File: config.mk
export PLATFORM = asap7
export DESIGN_NAME = alu_seq_exec
export DESIGN_NICKNAME = d
export VERILOG_FILES = /design/src/rtl/alu_pkg.sv /design/src/rtl/alu_iter_unit.sv /design/src/rtl/alu_seq_exec.sv
export SDC_FILE = /design/constraint.sdc
export NUM_CORES = 1
export LEC_CHECK = 0
export ABC_AREA = 1
export BUFFER_PORTS_ARGS = -buffer_cell BUFx2_ASAP7_75t_R
export CAP_MARGIN = 20
export CORE_UTILIZATION = 50
export CORNER = TC
export DETAILED_ROUTE_END_ITERATION = 10
export GPL_ROUTABILITY_DRIVEN = 0
export PLACE_DENSITY = 0.76
export SLEW_MARGIN = 5
export SYNTH_ARGS = -nofsm -noshare
export SYNTH_HDL_FRONTEND = slang
export SYNTH_SLANG_ARGS = --single-unit
File: constraint.sdc
# times in ps, capacitances in fF
create_clock -name clk -period 350 [get_ports clk]
set_input_delay 52.5 -clock clk [delete_from_list [all_inputs] [get_ports clk]]
set_output_delay 52.5 -clock clk [all_outputs]
set_load 1 [all_outputs]
File: src/rtl/alu_pkg.sv
// ============================================================================
// Module      : alu_pkg
// Description : ALU control codes and sequencer state encoding, shared by the
//               sequential executor and the ALU-control decoder.
//               Optional feature macro: ALU_SEQ_MUL_EN (adds the MUL state).
// Revision    : 1.0 - initial release
// ============================================================================
`default_nettype none

package alu_pkg;

    // 4-bit operation codes emitted by the ALU-control decoder
    localparam logic [3:0] C_ALU_AND  = 4'b0000;
    localparam logic [3:0] C_ALU_OR   = 4'b0001;
    localparam logic [3:0] C_ALU_ADD  = 4'b0010;
    localparam logic [3:0] C_ALU_SLTU = 4'b0011;
    localparam logic [3:0] C_ALU_XOR  = 4'b0100;
    localparam logic [3:0] C_ALU_SLL  = 4'b0101;
    localparam logic [3:0] C_ALU_SUB  = 4'b0110;
    localparam logic [3:0] C_ALU_SRL  = 4'b0111;
    localparam logic [3:0] C_ALU_MUL  = 4'b1000;
    localparam logic [3:0] C_ALU_SRA  = 4'b1101;

    // Sequencer states; MUL exists only when the multiplier is built
    typedef enum logic [1:0] {
        ST_IDLE  = 2'd0,
        ST_SHIFT = 2'd1
`ifdef ALU_SEQ_MUL_EN
        ,
        ST_MUL   = 2'd2
`endif
    } alu_state_e;

    // True for the three iterative shift codes
    function automatic logic is_shift(input logic [3:0] ctrl);
        return (ctrl == C_ALU_SLL) || (ctrl == C_ALU_SRL) || (ctrl == C_ALU_SRA);
    endfunction

endpackage

`default_nettype wire

File: src/rtl/alu_iter_unit.sv
// ============================================================================
// Module      : alu_iter_unit
// Description : Multi-cycle datapath: one-bit-per-cycle shifter and, when
//               ALU_SEQ_MUL_EN is defined, an unsigned shift-add multiplier.
//               'done' is high during the final iteration cycle and 'result'
//               then carries the completed value.
// Revision    : 1.0 - initial release
// ============================================================================
`default_nettype none

module alu_iter_unit
    import alu_pkg::*;
#(
    parameter int XLEN = 32
) (
    input  logic            clk,
    input  logic            rst_n,
    input  logic            start,
    input  logic [3:0]      op,
    input  logic [XLEN-1:0] op_a,
    input  logic [XLEN-1:0] op_b,
    output logic            done,
    output logic [XLEN-1:0] result
);

    localparam int CNT_W = $clog2(XLEN + 1);

    logic [3:0]      r_op;
    logic [XLEN-1:0] r_val;     // shift operand, or multiplicand for MUL
    logic [CNT_W-1:0] r_cnt;    // iterations still to perform
    logic [XLEN-1:0] w_shift_next;

`ifdef ALU_SEQ_MUL_EN
    logic [XLEN-1:0] r_mplier;
    logic [XLEN-1:0] r_acc;
    logic [XLEN-1:0] w_mul_next;
    logic            w_is_mul;

    assign w_is_mul   = (op == C_ALU_MUL);
    assign w_mul_next = r_acc + (r_mplier[0] ? r_val : '0);
`else
    // Only the shift amount of op_b matters without the multiplier
    logic w_unused_opb;
    assign w_unused_opb = ^op_b[XLEN-1:5];
`endif

    // One-bit shift of the working value according to the latched op
    always_comb begin
        w_shift_next = r_val;
        case (r_op)
            C_ALU_SLL: w_shift_next = {r_val[XLEN-2:0], 1'b0};
            C_ALU_SRL: w_shift_next = {1'b0, r_val[XLEN-1:1]};
            C_ALU_SRA: w_shift_next = {r_val[XLEN-1], r_val[XLEN-1:1]};
            default:   w_shift_next = r_val;
        endcase
    end

    assign done = (r_cnt == CNT_W'(1));

`ifdef ALU_SEQ_MUL_EN
    assign result = (r_op == C_ALU_MUL) ? w_mul_next : w_shift_next;
`else
    assign result = w_shift_next;
`endif

    // Latch operands on start, then iterate until the counter empties
    always_ff @(posedge clk or negedge rst_n) begin
        if (!rst_n) begin
            r_op  <= C_ALU_ADD;
            r_val <= '0;
            r_cnt <= '0;
`ifdef ALU_SEQ_MUL_EN
            r_mplier <= '0;
            r_acc    <= '0;
`endif
        end else if (start) begin
            r_op  <= op;
            r_val <= op_a;
`ifdef ALU_SEQ_MUL_EN
            r_mplier <= op_b;
            r_acc    <= '0;
            r_cnt    <= w_is_mul ? CNT_W'(XLEN) : CNT_W'(op_b[4:0]);
`else
            r_cnt    <= CNT_W'(op_b[4:0]);
`endif
        end else if (r_cnt != '0) begin
            r_cnt <= r_cnt - CNT_W'(1);
`ifdef ALU_SEQ_MUL_EN
            if (r_op == C_ALU_MUL) begin
                r_acc    <= w_mul_next;
                r_val    <= {r_val[XLEN-2:0], 1'b0};
                r_mplier <= {1'b0, r_mplier[XLEN-1:1]};
            end else begin
                r_val <= w_shift_next;
            end
`else
            r_val <= w_shift_next;
`endif
        end
    end

endmodule

`default_nettype wire

File: src/rtl/alu_seq_exec.sv
// ============================================================================
// Module      : alu_seq_exec
// Description : Sequential ALU executor with valid/ready handshake on both
//               sides. Logic ops, ADD/SUB and SLTU finish in one cycle;
//               shifts iterate one bit per cycle. Define ALU_SEQ_MUL_EN to
//               add a fixed-latency shift-add multiplier on code 1000.
// Revision    : 1.0 - initial release
// ============================================================================
`default_nettype none

module alu_seq_exec
    import alu_pkg::*;
#(
    parameter int XLEN = 32
) (
    input  logic            clk,
    input  logic            rst_n,
    input  logic            in_valid,
    output logic            in_ready,
    input  logic [3:0]      alu_ctrl,
    input  logic [XLEN-1:0] op_a,
    input  logic [XLEN-1:0] op_b,
    output logic            out_valid,
    input  logic            out_ready,
    output logic [XLEN-1:0] result,
    output logic            zero,
    output logic            busy
);

    alu_state_e      r_state;
    alu_state_e      w_state_nxt;
    logic [XLEN-1:0] r_result;
    logic            r_out_valid;
    logic [XLEN-1:0] w_alu_res;
    logic            w_accept;
    logic            w_go_shift;
    logic            w_go_mul;
    logic            w_go_iter;
    logic            w_iter_done;
    logic [XLEN-1:0] w_iter_res;

    // A zero shift amount is handled as a single-cycle pass-through
    assign w_go_shift = is_shift(alu_ctrl) && (op_b[4:0] != 5'd0);
`ifdef ALU_SEQ_MUL_EN
    assign w_go_mul   = (alu_ctrl == C_ALU_MUL);
`else
    assign w_go_mul   = 1'b0;
`endif
    assign w_go_iter  = w_go_shift || w_go_mul;

    // Accept only when idle and the result register is free or draining
    assign in_ready  = rst_n && (r_state == ST_IDLE) && (!r_out_valid || out_ready);
    assign w_accept  = in_valid && in_ready;
    assign busy      = (r_state != ST_IDLE);
    assign out_valid = r_out_valid;
    assign result    = r_result;
    assign zero      = (r_result == '0);

    // Single-cycle operation results; unknown codes fall back to ADD
    always_comb begin
        w_alu_res = op_a + op_b;
        case (alu_ctrl)
            C_ALU_AND:  w_alu_res = op_a & op_b;
            C_ALU_OR:   w_alu_res = op_a | op_b;
            C_ALU_ADD:  w_alu_res = op_a + op_b;
            C_ALU_SUB:  w_alu_res = op_a - op_b;
            C_ALU_SLTU: w_alu_res = {{(XLEN-1){1'b0}}, (op_a < op_b)};
            C_ALU_XOR:  w_alu_res = op_a ^ op_b;
            C_ALU_SLL,
            C_ALU_SRL,
            C_ALU_SRA:  w_alu_res = op_a;
            default:    w_alu_res = op_a + op_b;
        endcase
    end

    alu_iter_unit #(
        .XLEN   (XLEN)
    ) u_iter (
        .clk    (clk),
        .rst_n  (rst_n),
        .start  (w_accept && w_go_iter),
        .op     (alu_ctrl),
        .op_a   (op_a),
        .op_b   (op_b),
        .done   (w_iter_done),
        .result (w_iter_res)
    );

    // Next-state logic: leave IDLE for iterative ops, return when done
    always_comb begin
        w_state_nxt = r_state;
        case (r_state)
            ST_IDLE: begin
                if (w_accept && w_go_shift) begin
                    w_state_nxt = ST_SHIFT;
                end
`ifdef ALU_SEQ_MUL_EN
                if (w_accept && w_go_mul) begin
                    w_state_nxt = ST_MUL;
                end
`endif
            end
            ST_SHIFT: begin
                if (w_iter_done) begin
                    w_state_nxt = ST_IDLE;
                end
            end
`ifdef ALU_SEQ_MUL_EN
            ST_MUL: begin
                if (w_iter_done) begin
                    w_state_nxt = ST_IDLE;
                end
            end
`endif
            default: w_state_nxt = ST_IDLE;
        endcase
    end

    // State register
    always_ff @(posedge clk or negedge rst_n) begin
        if (!rst_n) begin
            r_state <= ST_IDLE;
        end else begin
            r_state <= w_state_nxt;
        end
    end

    // Result register: load on completion, hold until the consumer drains it
    always_ff @(posedge clk or negedge rst_n) begin
        if (!rst_n) begin
            r_result    <= '0;
            r_out_valid <= 1'b0;
        end else if (w_accept && !w_go_iter) begin
            r_result    <= w_alu_res;
            r_out_valid <= 1'b1;
        end else if (busy && w_iter_done) begin
            r_result    <= w_iter_res;
            r_out_valid <= 1'b1;
        end else if (r_out_valid && out_ready) begin
            r_out_valid <= 1'b0;
        end
    end

endmodule

`default_nettype wire

# After elaboration in Yosys (flattened, before gate mapping)
# Index checks and enable logic that the tools add are counted.
[word_totals]
regBits = 77
inputBits = 72
[classes]
addsub = 3
n_reduce_logical = 24
eq_ne = 14
magnitude_cmp = 1
n_bitwise = 3
muxes = 14
[op_table]
columns = ["operator", "n"]
rows = [
  ["case mux 32 bit (6 select lines)", 1],
  ["2-to-1 mux 32 bit", 4],
  ["case mux 32 bit (3 select lines)", 1],
  ["adder 32 bit", 1],
  ["bitwise AND 32 bit", 1],
  ["zero test 32 bit", 1],
  ["< comparator 32 bit", 1],
  ["bitwise OR 32 bit", 1],
  ["subtractor 32 bit", 1],
  ["XOR 32 bit", 1],
  ["equality test 4 x 3 -> 1 bit, second input constant", 6],
  ["2-to-1 mux 6 bit", 2],
  ["equality test 4 bit, second input constant", 2],
  ["logical AND 1 bit", 8],
  ["equality test 6 x 1 -> 1 bit, second input constant", 1],
  ["nonzero test 2 bit", 3],
  ["nonzero test 6 bit", 1],
  ["subtractor 6 x 1 -> 6 bit, second input constant", 1],
  ["nonzero test 5 bit", 1],
  ["equality test 4 x 1 -> 1 bit, second input constant", 1],
  ["equality test 4 x 2 -> 1 bit, second input constant", 1],
  ["zero test 4 bit", 1],
  ["2-to-1 mux 2 bit", 2],
  ["case mux 2 bit (2 select lines)", 1],
  ["10 further kinds", 15],
]

# Longest topological paths before layout
# Gate-level depths: netlist of run 1.
[depth]
depth_word = 7
mapped_depth = 14

# Hierarchy
# From an unflattened synthesis of run 1, not the netlist that was laid out.
[unflattened]
hier_cells = 1669
hier_area_um2 = 187.892
[by_module_without_submodules]
columns = ["module", "seq_area_each_um2", "area_per_inst_um2", "cells_each", "n_inst"]
rows = [
  ["alu_seq_exec", 12.889, 128.202, 1235, 1],
  ["alu_iter_unit", 15.921, 59.691, 434, 1],
]

# Least setup slack after synthesis of run 1
# Ideal clock, no wire load.
[synth_path]
kind = "input port to flip-flop"
startpoint = "in op_a[1]"
endpoint = "reg r_result[20] (netlist: result[20])"
stages = 13
setup_time_ps = 28.6
slack_ps = 17.6
arrival_ps = 303.8
path_cell_list = "BUFx2 INVx1 FAx1 INVx1 NOR2x1 OAI21x1 NOR3x1 OAI21x1 NAND2x1 AND2x2 OAI21x1 NOR2x1 OAI21x1"
[synth_between]
elab_chain_len = 3
[synth_lines]
columns = ["element", "line_no", "text"]
rows = [
  ["from (decl)", "alu_seq_exec.sv:21", "input logic [XLEN-1:0] op_a,"],
  ["adder 32 bit / subtractor 32 bit (equally long branches)", "alu_seq_exec.sv:65, alu_seq_exec.sv:72, alu_seq_exec.sv:66", ""],
  ["case mux 32 bit (6 select lines) *", "alu_seq_exec.sv:62", "case (alu_ctrl)"],
  ["2-to-1 mux 32 bit *", "alu_seq_exec.sv:133", "end else if (w_accept && !w_go_iter) begin"],
  ["to (signal assigned)", "alu_seq_exec.sv:134", "r_result <= w_alu_res;"],
  ["to (signal assigned)", "alu_seq_exec.sv:137", "r_result <= w_iter_res;"],
  ["to (decl)", "alu_seq_exec.sv:32", "logic [XLEN-1:0] r_result;"],
]
# Mark *: on every way between the ends. The rest lies on a longest branch, timed or not.
# A chain may end at the register's enable or synchronous reset.

# Worst setup path after layout of run 1
[layout_path]
startpoint = "reg r_out_valid (netlist: out_valid)"
endpoint = "reg u_iter.r_val[15]"
[layout_between]
elab_chain_len = 6
[layout_lines]
columns = ["element", "line_no", "text"]
rows = [
  ["from (decl)", "alu_seq_exec.sv:33", "logic r_out_valid;"],
  ["from (signal assigned)", "alu_seq_exec.sv:132", "r_out_valid <= 1'b0;"],
  ["from (signal assigned)", "alu_seq_exec.sv:135", "r_out_valid <= 1'b1;"],
  ["from (signal assigned)", "alu_seq_exec.sv:138", "r_out_valid <= 1'b1;"],
  ["zero test 1 bit *", "alu_seq_exec.sv:52", "assign in_ready = rst_n && (r_state == ST_IDLE) && (!r_out_valid || out_ready);"],
  ["logical OR 1 bit *", "alu_seq_exec.sv:52", ""],
  ["logical AND 1 bit *", "alu_seq_exec.sv:52", ""],
  ["logical AND 1 bit *", "alu_seq_exec.sv:53", "assign w_accept = in_valid && in_ready;"],
  ["logical AND 1 bit *", "alu_seq_exec.sv:81", ".start (w_accept && w_go_iter),"],
  ["2-to-1 mux 32 bit / nonzero test 2 bit (equally long branches)", "n/a", ""],
  ["to (signal assigned)", "alu_iter_unit.sv:78", "r_val <= op_a;"],
  ["to (signal assigned)", "alu_iter_unit.sv:97", "r_val <= w_shift_next;"],
  ["to (decl)", "alu_iter_unit.sv:29", "logic [XLEN-1:0] r_val;"],
]
# Marked as above.

==> impl_results.md, run 1 <==
- Post-synthesis async set-or-reset flop share: 100%
- Root Buffer: BUFx4
- Share of the synthesized area in the top cell type: 17.0%
- Sw Share: 45.3%
- Count leader, synth: INVx1
- Syn Area/Cell: 0.108 µm²
- Power Dens Cells: 10,800 mW/mm²
- Clk pin slew, worst setup/hold paths: 24 ps
- H-tree depth: 3
- Startpoint Class: flip-flop
- PortBufs: 107
- #FFs+latches synth: 76
- P&R area growth vs syn: 13.7%
- Vias per cell: 7.85
- NetSw: 0.000937 W
- Int Pwr: 0.00113 W
- Layout cell share with drive strength beyond 1: 25.8%
- Worst path most repeated cell: INVx1
- Post-CTS Setup Inserts: 0
- Synth Flop Type: DFFASRHQNx1
- Hold Path Class: input pin to flip-flop
- Detailed Route Iter0 Violations: 318
- Placement Rows: 67
- I/O pin count: 108
- Wire length on M2: 1520 µm
- Peak supply drop: 4.56 mV
- Initial DRT Pass Iterations: 6
- Die Span X: 20.4 µm
- First-pass GRT wire length: 7270 µm
- Synth Cell Area: 169 µm²
- Reg2reg path depth: 11
- TritonCTS clock tree: built
- Worst-Skew Late Latency: 65 ps
- Crit-path max FO: 13
- Clock sinks: 76
- Die Footprint: 416 µm²
- Critical Path Max Stage Delay: 66 ps
- FMAX: 3.00 GHz
- Vias: 15,300
- Wire per inst: 2.48 µm
- Cell count after synthesis: 1,562
- DRC: 0
- Post-synth top cells: INVx1, NAND2x1, OAI21x1
- Sequential share of the synthesized area: 17.0%
- CP max-delay cell: DFFASRHQNx1
- Final setup violation count: 0
- Final WL: 4850 µm
- DR WL M4: 852 µm
- Slew Limit Fails: 0
- Total leakage power: 145 nW
- Detail Route Antenna Nets: 0
- Cell Chain, Critical Path: NOR2x1 > INVx1 > AND3x1 > AND2x2 > INVx1 > NOR2x2 > INVx3 > AND2x4 > INVx2 > BUFx3 > OA21x2
- Top cells by area, synth: DFFASRHQNx1, OAI21x1, NAND2x1
- Fin Hold WS: 12.1 ps
- Fillers: 1,807
- Yosys warns: 1
- M3 usage: 28.4%
- Cts hold-fix bufs: 0
- Stages on worst setup path: 11
- Clk_skew: 5.45 ps
- Crit path DAT: 381 ps
- Flop pwr share: 24.2%
- Final Hold Fails: 0
- Core Area: 332 µm²
- Largest area contributor in the netlist: DFFASRHQNx1
- Worst setup EP type: flip-flop
- Total gr overflow: 0
- Post-synth cell types: 40
- DP Cell Count: 1,935
- TritonCTS Buffers: 9
- Vias in the first global route: 13,700
- WP data required: 397 ps
- Fin crit period: 334 ps
- Gr busiest metal: M2
- Critical path's top delay family: simple AND/OR/NAND/NOR gates
- GRT Total Usage: 14.0%
- Layout Nets: 1,886
- HPWL after DPL: 4120 µm
- Rel. slew slack: 54.1%
- Worst hold path depth: 4
- Comb pwr share: 67.4%
- Buf/Inv on CP: 5
- R2r setup slk: 16 ps
- Tot Pwr: 0.00207 W
- Worst-margin pin slew: 147 ps
- RSZ-0062 raised after global routing: no
- Post-Layout Cell Count: 1,951
- PostCTS Resize Cnt: 0
- WL M3: 2330 µm
- Clock Power Share: 8.4%
- CTS Buffer Depth: 2
- MaxCap Viol Count: 0
- Die H: 20.4 µm
- Crit share post-route: 95.3%
- Register area: 28.8 µm²
- Area occupied by multi-input gates: 124 µm²
- Crit path kind: flip-flop to flip-flop
- GRT M2 Usage: 32.0%
- Largest net degree at the start of global routing: 77
- Starting Density: 51.0%
- Diodes inserted: 0
- Run status: finished clean
- GR Util M4: 5.21%
layout by cell type, fill, tap and decap left out, types with 75 or more instances in the layout:
cell,n
INVx1,239
OAI21x1,175
NAND2x1,209
AO21x1,156
AOI21x1,131
NOR2x1,133
TIEHIx1,76
BUFx2,108
DFFASRHQNx1,76
BUFx3,111
AND2x2,75
cell families (layout without fill, tap and decap cells):
group           Yosys count  count (layout)  synth area share (%)
compound gates          625             625                  41.3
simple gates            487             487                  26.3
buf+inv                 314             494                  9.73
flops                    76              76                  17.0
xor+xnor                 56              56                  5.31
fa+ha+maj                 3               3                 0.319
other cells               1              76                0.0258
tightest hold or removal path, cell delays in order:
cell and delay [ps]:
BUFx2 13, NOR2x1 8, INVx1 10, NAND2x1 9
power by group through the flow:
stage                     combinational [W]  sequential (W)  clock [W]
after floorplan                     0.00112        0.000494          0
after global placement              0.00136        0.000504          0
after detailed placement            0.00138        0.000508          0
after CTS                           0.00138        0.000499   0.000173
after global routing                0.00145        0.000506   0.000182
final                               0.00140        0.000501   0.000174
through the flow:
step	util, %	TNS (ps)	cell area [µm²]	setup slack, ps
global placement	57.4	-16.0	191	-8.06
CTS	57.9	0	192	19.1
floorplan	-	0	173	17.6
finish	57.9	0	192	16.4
detailed placement	57.4	-39.5	191	-12.1
global route	57.9	0	192	10.4
routing by layer:
layer | part of all wire [%] | vias to the layer above
M1 | - | 5635
M2 | 31 | 8187
M3 | 48 | 1336
M4 | 18 | 142
M5 | 2.9 | 8
M6 | 0.17 | 0
M7 | 0 | -
final timing paths:
check                                   end             start
min in group asynchronous         out_valid             rst_n
min                               out_valid         out_ready
max                        u_iter.r_val[15]         out_valid
min reg2reg                u_iter.r_val[16]  u_iter.r_val[16]
max in group asynchronous    u_iter.r_op[1]             rst_n
max reg2reg                u_iter.r_val[15]         out_valid
flip-flops by register name (all words and copies together), names as in the netlist:
name	flops
out_valid	1
r_state	1
result	32
u_iter.r_cnt	6
u_iter.r_op	4
u_iter.r_val	32
cell type report:
class / count / area share [%]
multi-input cells: 1171 / 64.4
flip-flops and latches: 76 / 15.0
repair buffers: 235 / 10.4
inverters: 243 / 5.57
well taps: 134 / 2.03
tie cells: 76 / 1.73
clock buffers: 12 / 0.712
clock inverters: 4 / 0.197
Note: power is estimated with default switching activity, not from simulation.
==> run 2: changes to the inputs <==
CORE_MARGIN = 1.2   (was unset)
==> impl_results.md, run 2 (same netlist as run 1, synthesis figures left out) <==
- GRT M2 Usage: 31.2%
- Die H: 20.8 µm
- Vias: 15,200
- Clock sinks: 76
- Fillers: 1,864
- DP Cell Count: 1,934
- GR Util M4: 4.18%
- Crit share post-route: 95.3%
- Layout cell share with drive strength beyond 1: 25.7%
- Area occupied by multi-input gates: 124 µm²
- Die Footprint: 433 µm²
- Root Buffer: BUFx4
- Rel. slew slack: 42.3%
- Starting Density: 51.1%
- Register area: 28.8 µm²
- Initial DRT Pass Iterations: 4
- H-tree depth: 3
- Final Instance Area: 193 µm²
- Wire per inst: 2.50 µm
- Diodes inserted: 0
- Die Span X: 20.8 µm
- Crit path DAT: 281 ps
- Worst-Skew Late Latency: 68 ps
- Peak supply drop: 4.63 mV
- RSZ-0062 raised after global routing: no
- PostCTS Resize Cnt: 0
- Final setup violation count: 0
- Placement Rows: 67
- Clk_skew: 5.78 ps
- Clk pin slew, worst setup/hold paths: 29 ps
- Clock Power Share: 8.7%
- CTS Buffer Depth: 2
- Buf/Inv on CP: 1
- Core Area: 331 µm²
- R2r setup slk: 26 ps
- PortBufs: 107
- Startpoint Class: flip-flop
- Final WL: 4880 µm
- HPWL after DPL: 4130 µm
- I/O pin count: 108
- First-pass GRT wire length: 7320 µm
- Critical Path Max Stage Delay: 74 ps
- CP max-delay cell: DFFASRHQNx1
- Run status: finished clean
- MaxCap Viol Count: 0
- M3 usage: 27.0%
- Total leakage power: 145 nW
- Fin crit period: 334 ps
- Setup_tns: 0 ps
- Post-Layout Cell Count: 1,950
- Placed cell areas: 191 µm²
- WP data required: 298 ps
- Total gr overflow: 0
- FMAX: 3.00 GHz
- Largest net degree at the start of global routing: 77
- P&R area growth vs syn: 13.9%
- Vias in the first global route: 13,600
- Hold Path Class: input pin to asynchronous set/reset pin
- Worst path most repeated cell: AND4x1
- Cts hold-fix bufs: 0
- Crit path kind: flip-flop to primary output
- Cell Chain, Critical Path: AND4x1 > AND4x1 > AND5x1 > BUFx2
- TritonCTS Buffers: 9
- DRC: 0
- Flop pwr share: 24.1%
- Int Pwr: 0.00113 W
- Slew Limit Fails: 0
- Critical path's top delay family: simple AND/OR/NAND/NOR gates
- Detailed Route Iter0 Violations: 319
- TritonCTS clock tree: built
- NetSw: 0.000949 W
- Worst-margin pin slew: 185 ps
- R2R Path Start: out_valid
- Launch point of the worst path: result[20]
- Vias per cell: 7.77
- Sw Share: 45.6%
- Post-layout util: 58.2%
- Worst setup EP type: primary output
- Post-CTS Setup Inserts: 0
- GRT Total Usage: 13.5%
- Layout Nets: 1,885
- Commonest non-fill, non-tap cell in the layout: INVx1
- Detail Route Antenna Nets: 0
- Comb pwr share: 67.2%
- Gr busiest metal: M2
- Crit-path max FO: 3
- Most frequent cells in the layout: INVx1, NAND2x1, OAI21x1, AO21x1, NOR2x1
- Power Dens Cells: 10,800 mW/mm²
- Final Hold Fails: 0
[run 2: worst paths after layout]
check,to,cells after the start
worst max-delay path,zero,4
worst min-delay path,u_iter.r_cnt[4],2
worst max register to register,u_iter.r_val[25],12
worst min register to register,u_iter.r_val[12],1
max in group asynchronous,u_iter.r_op[1],2
min in group clk,out_valid,4
[run 2: metal layers]
layer / vias up / wire length (µm)
M7: - / 0
M6: 0 / 2
M5: 4 / 173
M4: 162 / 822
M3: 1265 / 2320
M2: 8094 / 1570
M1: 5633 / -
[run 2: layout make-up]
class                      instances  share of cell area [%]
timing repair buffer             234                    10.4
inverter                         243                    5.56
tap                              134                    2.03
sequential                        76                    15.0
clock buffer                      11                   0.658
tie                               76                    1.73
clock inverter                     5                   0.378
multi-input combinational       1171                    64.3
[run 2: worst reg2reg max path: stages, from the launching register on]
cell         delay (ps)
DFFASRHQNx1          66
NOR2x1               16
INVx1                14
AND3x1               29
AND2x2               28
INVx1                17
NOR2x2               17
INVx3                10
AND2x4               20
BUFx6f               28
AO21x1               38
AO21x1               22
OA21x2               17
[run 2: power groups by stage]
stage	registers, W	logic [W]	clock network [W]
global placement	0.000506	0.00137	0
finish	0.000501	0.00140	0.000181
CTS	0.000500	0.00138	0.000179
floorplan	0.000494	0.00112	0
global route	0.000506	0.00145	0.000187
detailed placement	0.000508	0.00138	0
[run 2: through the flow]
step           setup slack (ps)  hold slack [ps]  power (W)
2_1_floorplan              17.6             25.8    0.00162
6_report                   16.4             2.54    0.00208
4_1_cts                    12.2             7.93    0.00206
3_5_place_dp              -7.94             56.9    0.00189
5_1_grt                    7.90             4.12    0.00215
3_3_place_gp              -5.43             55.9    0.00187
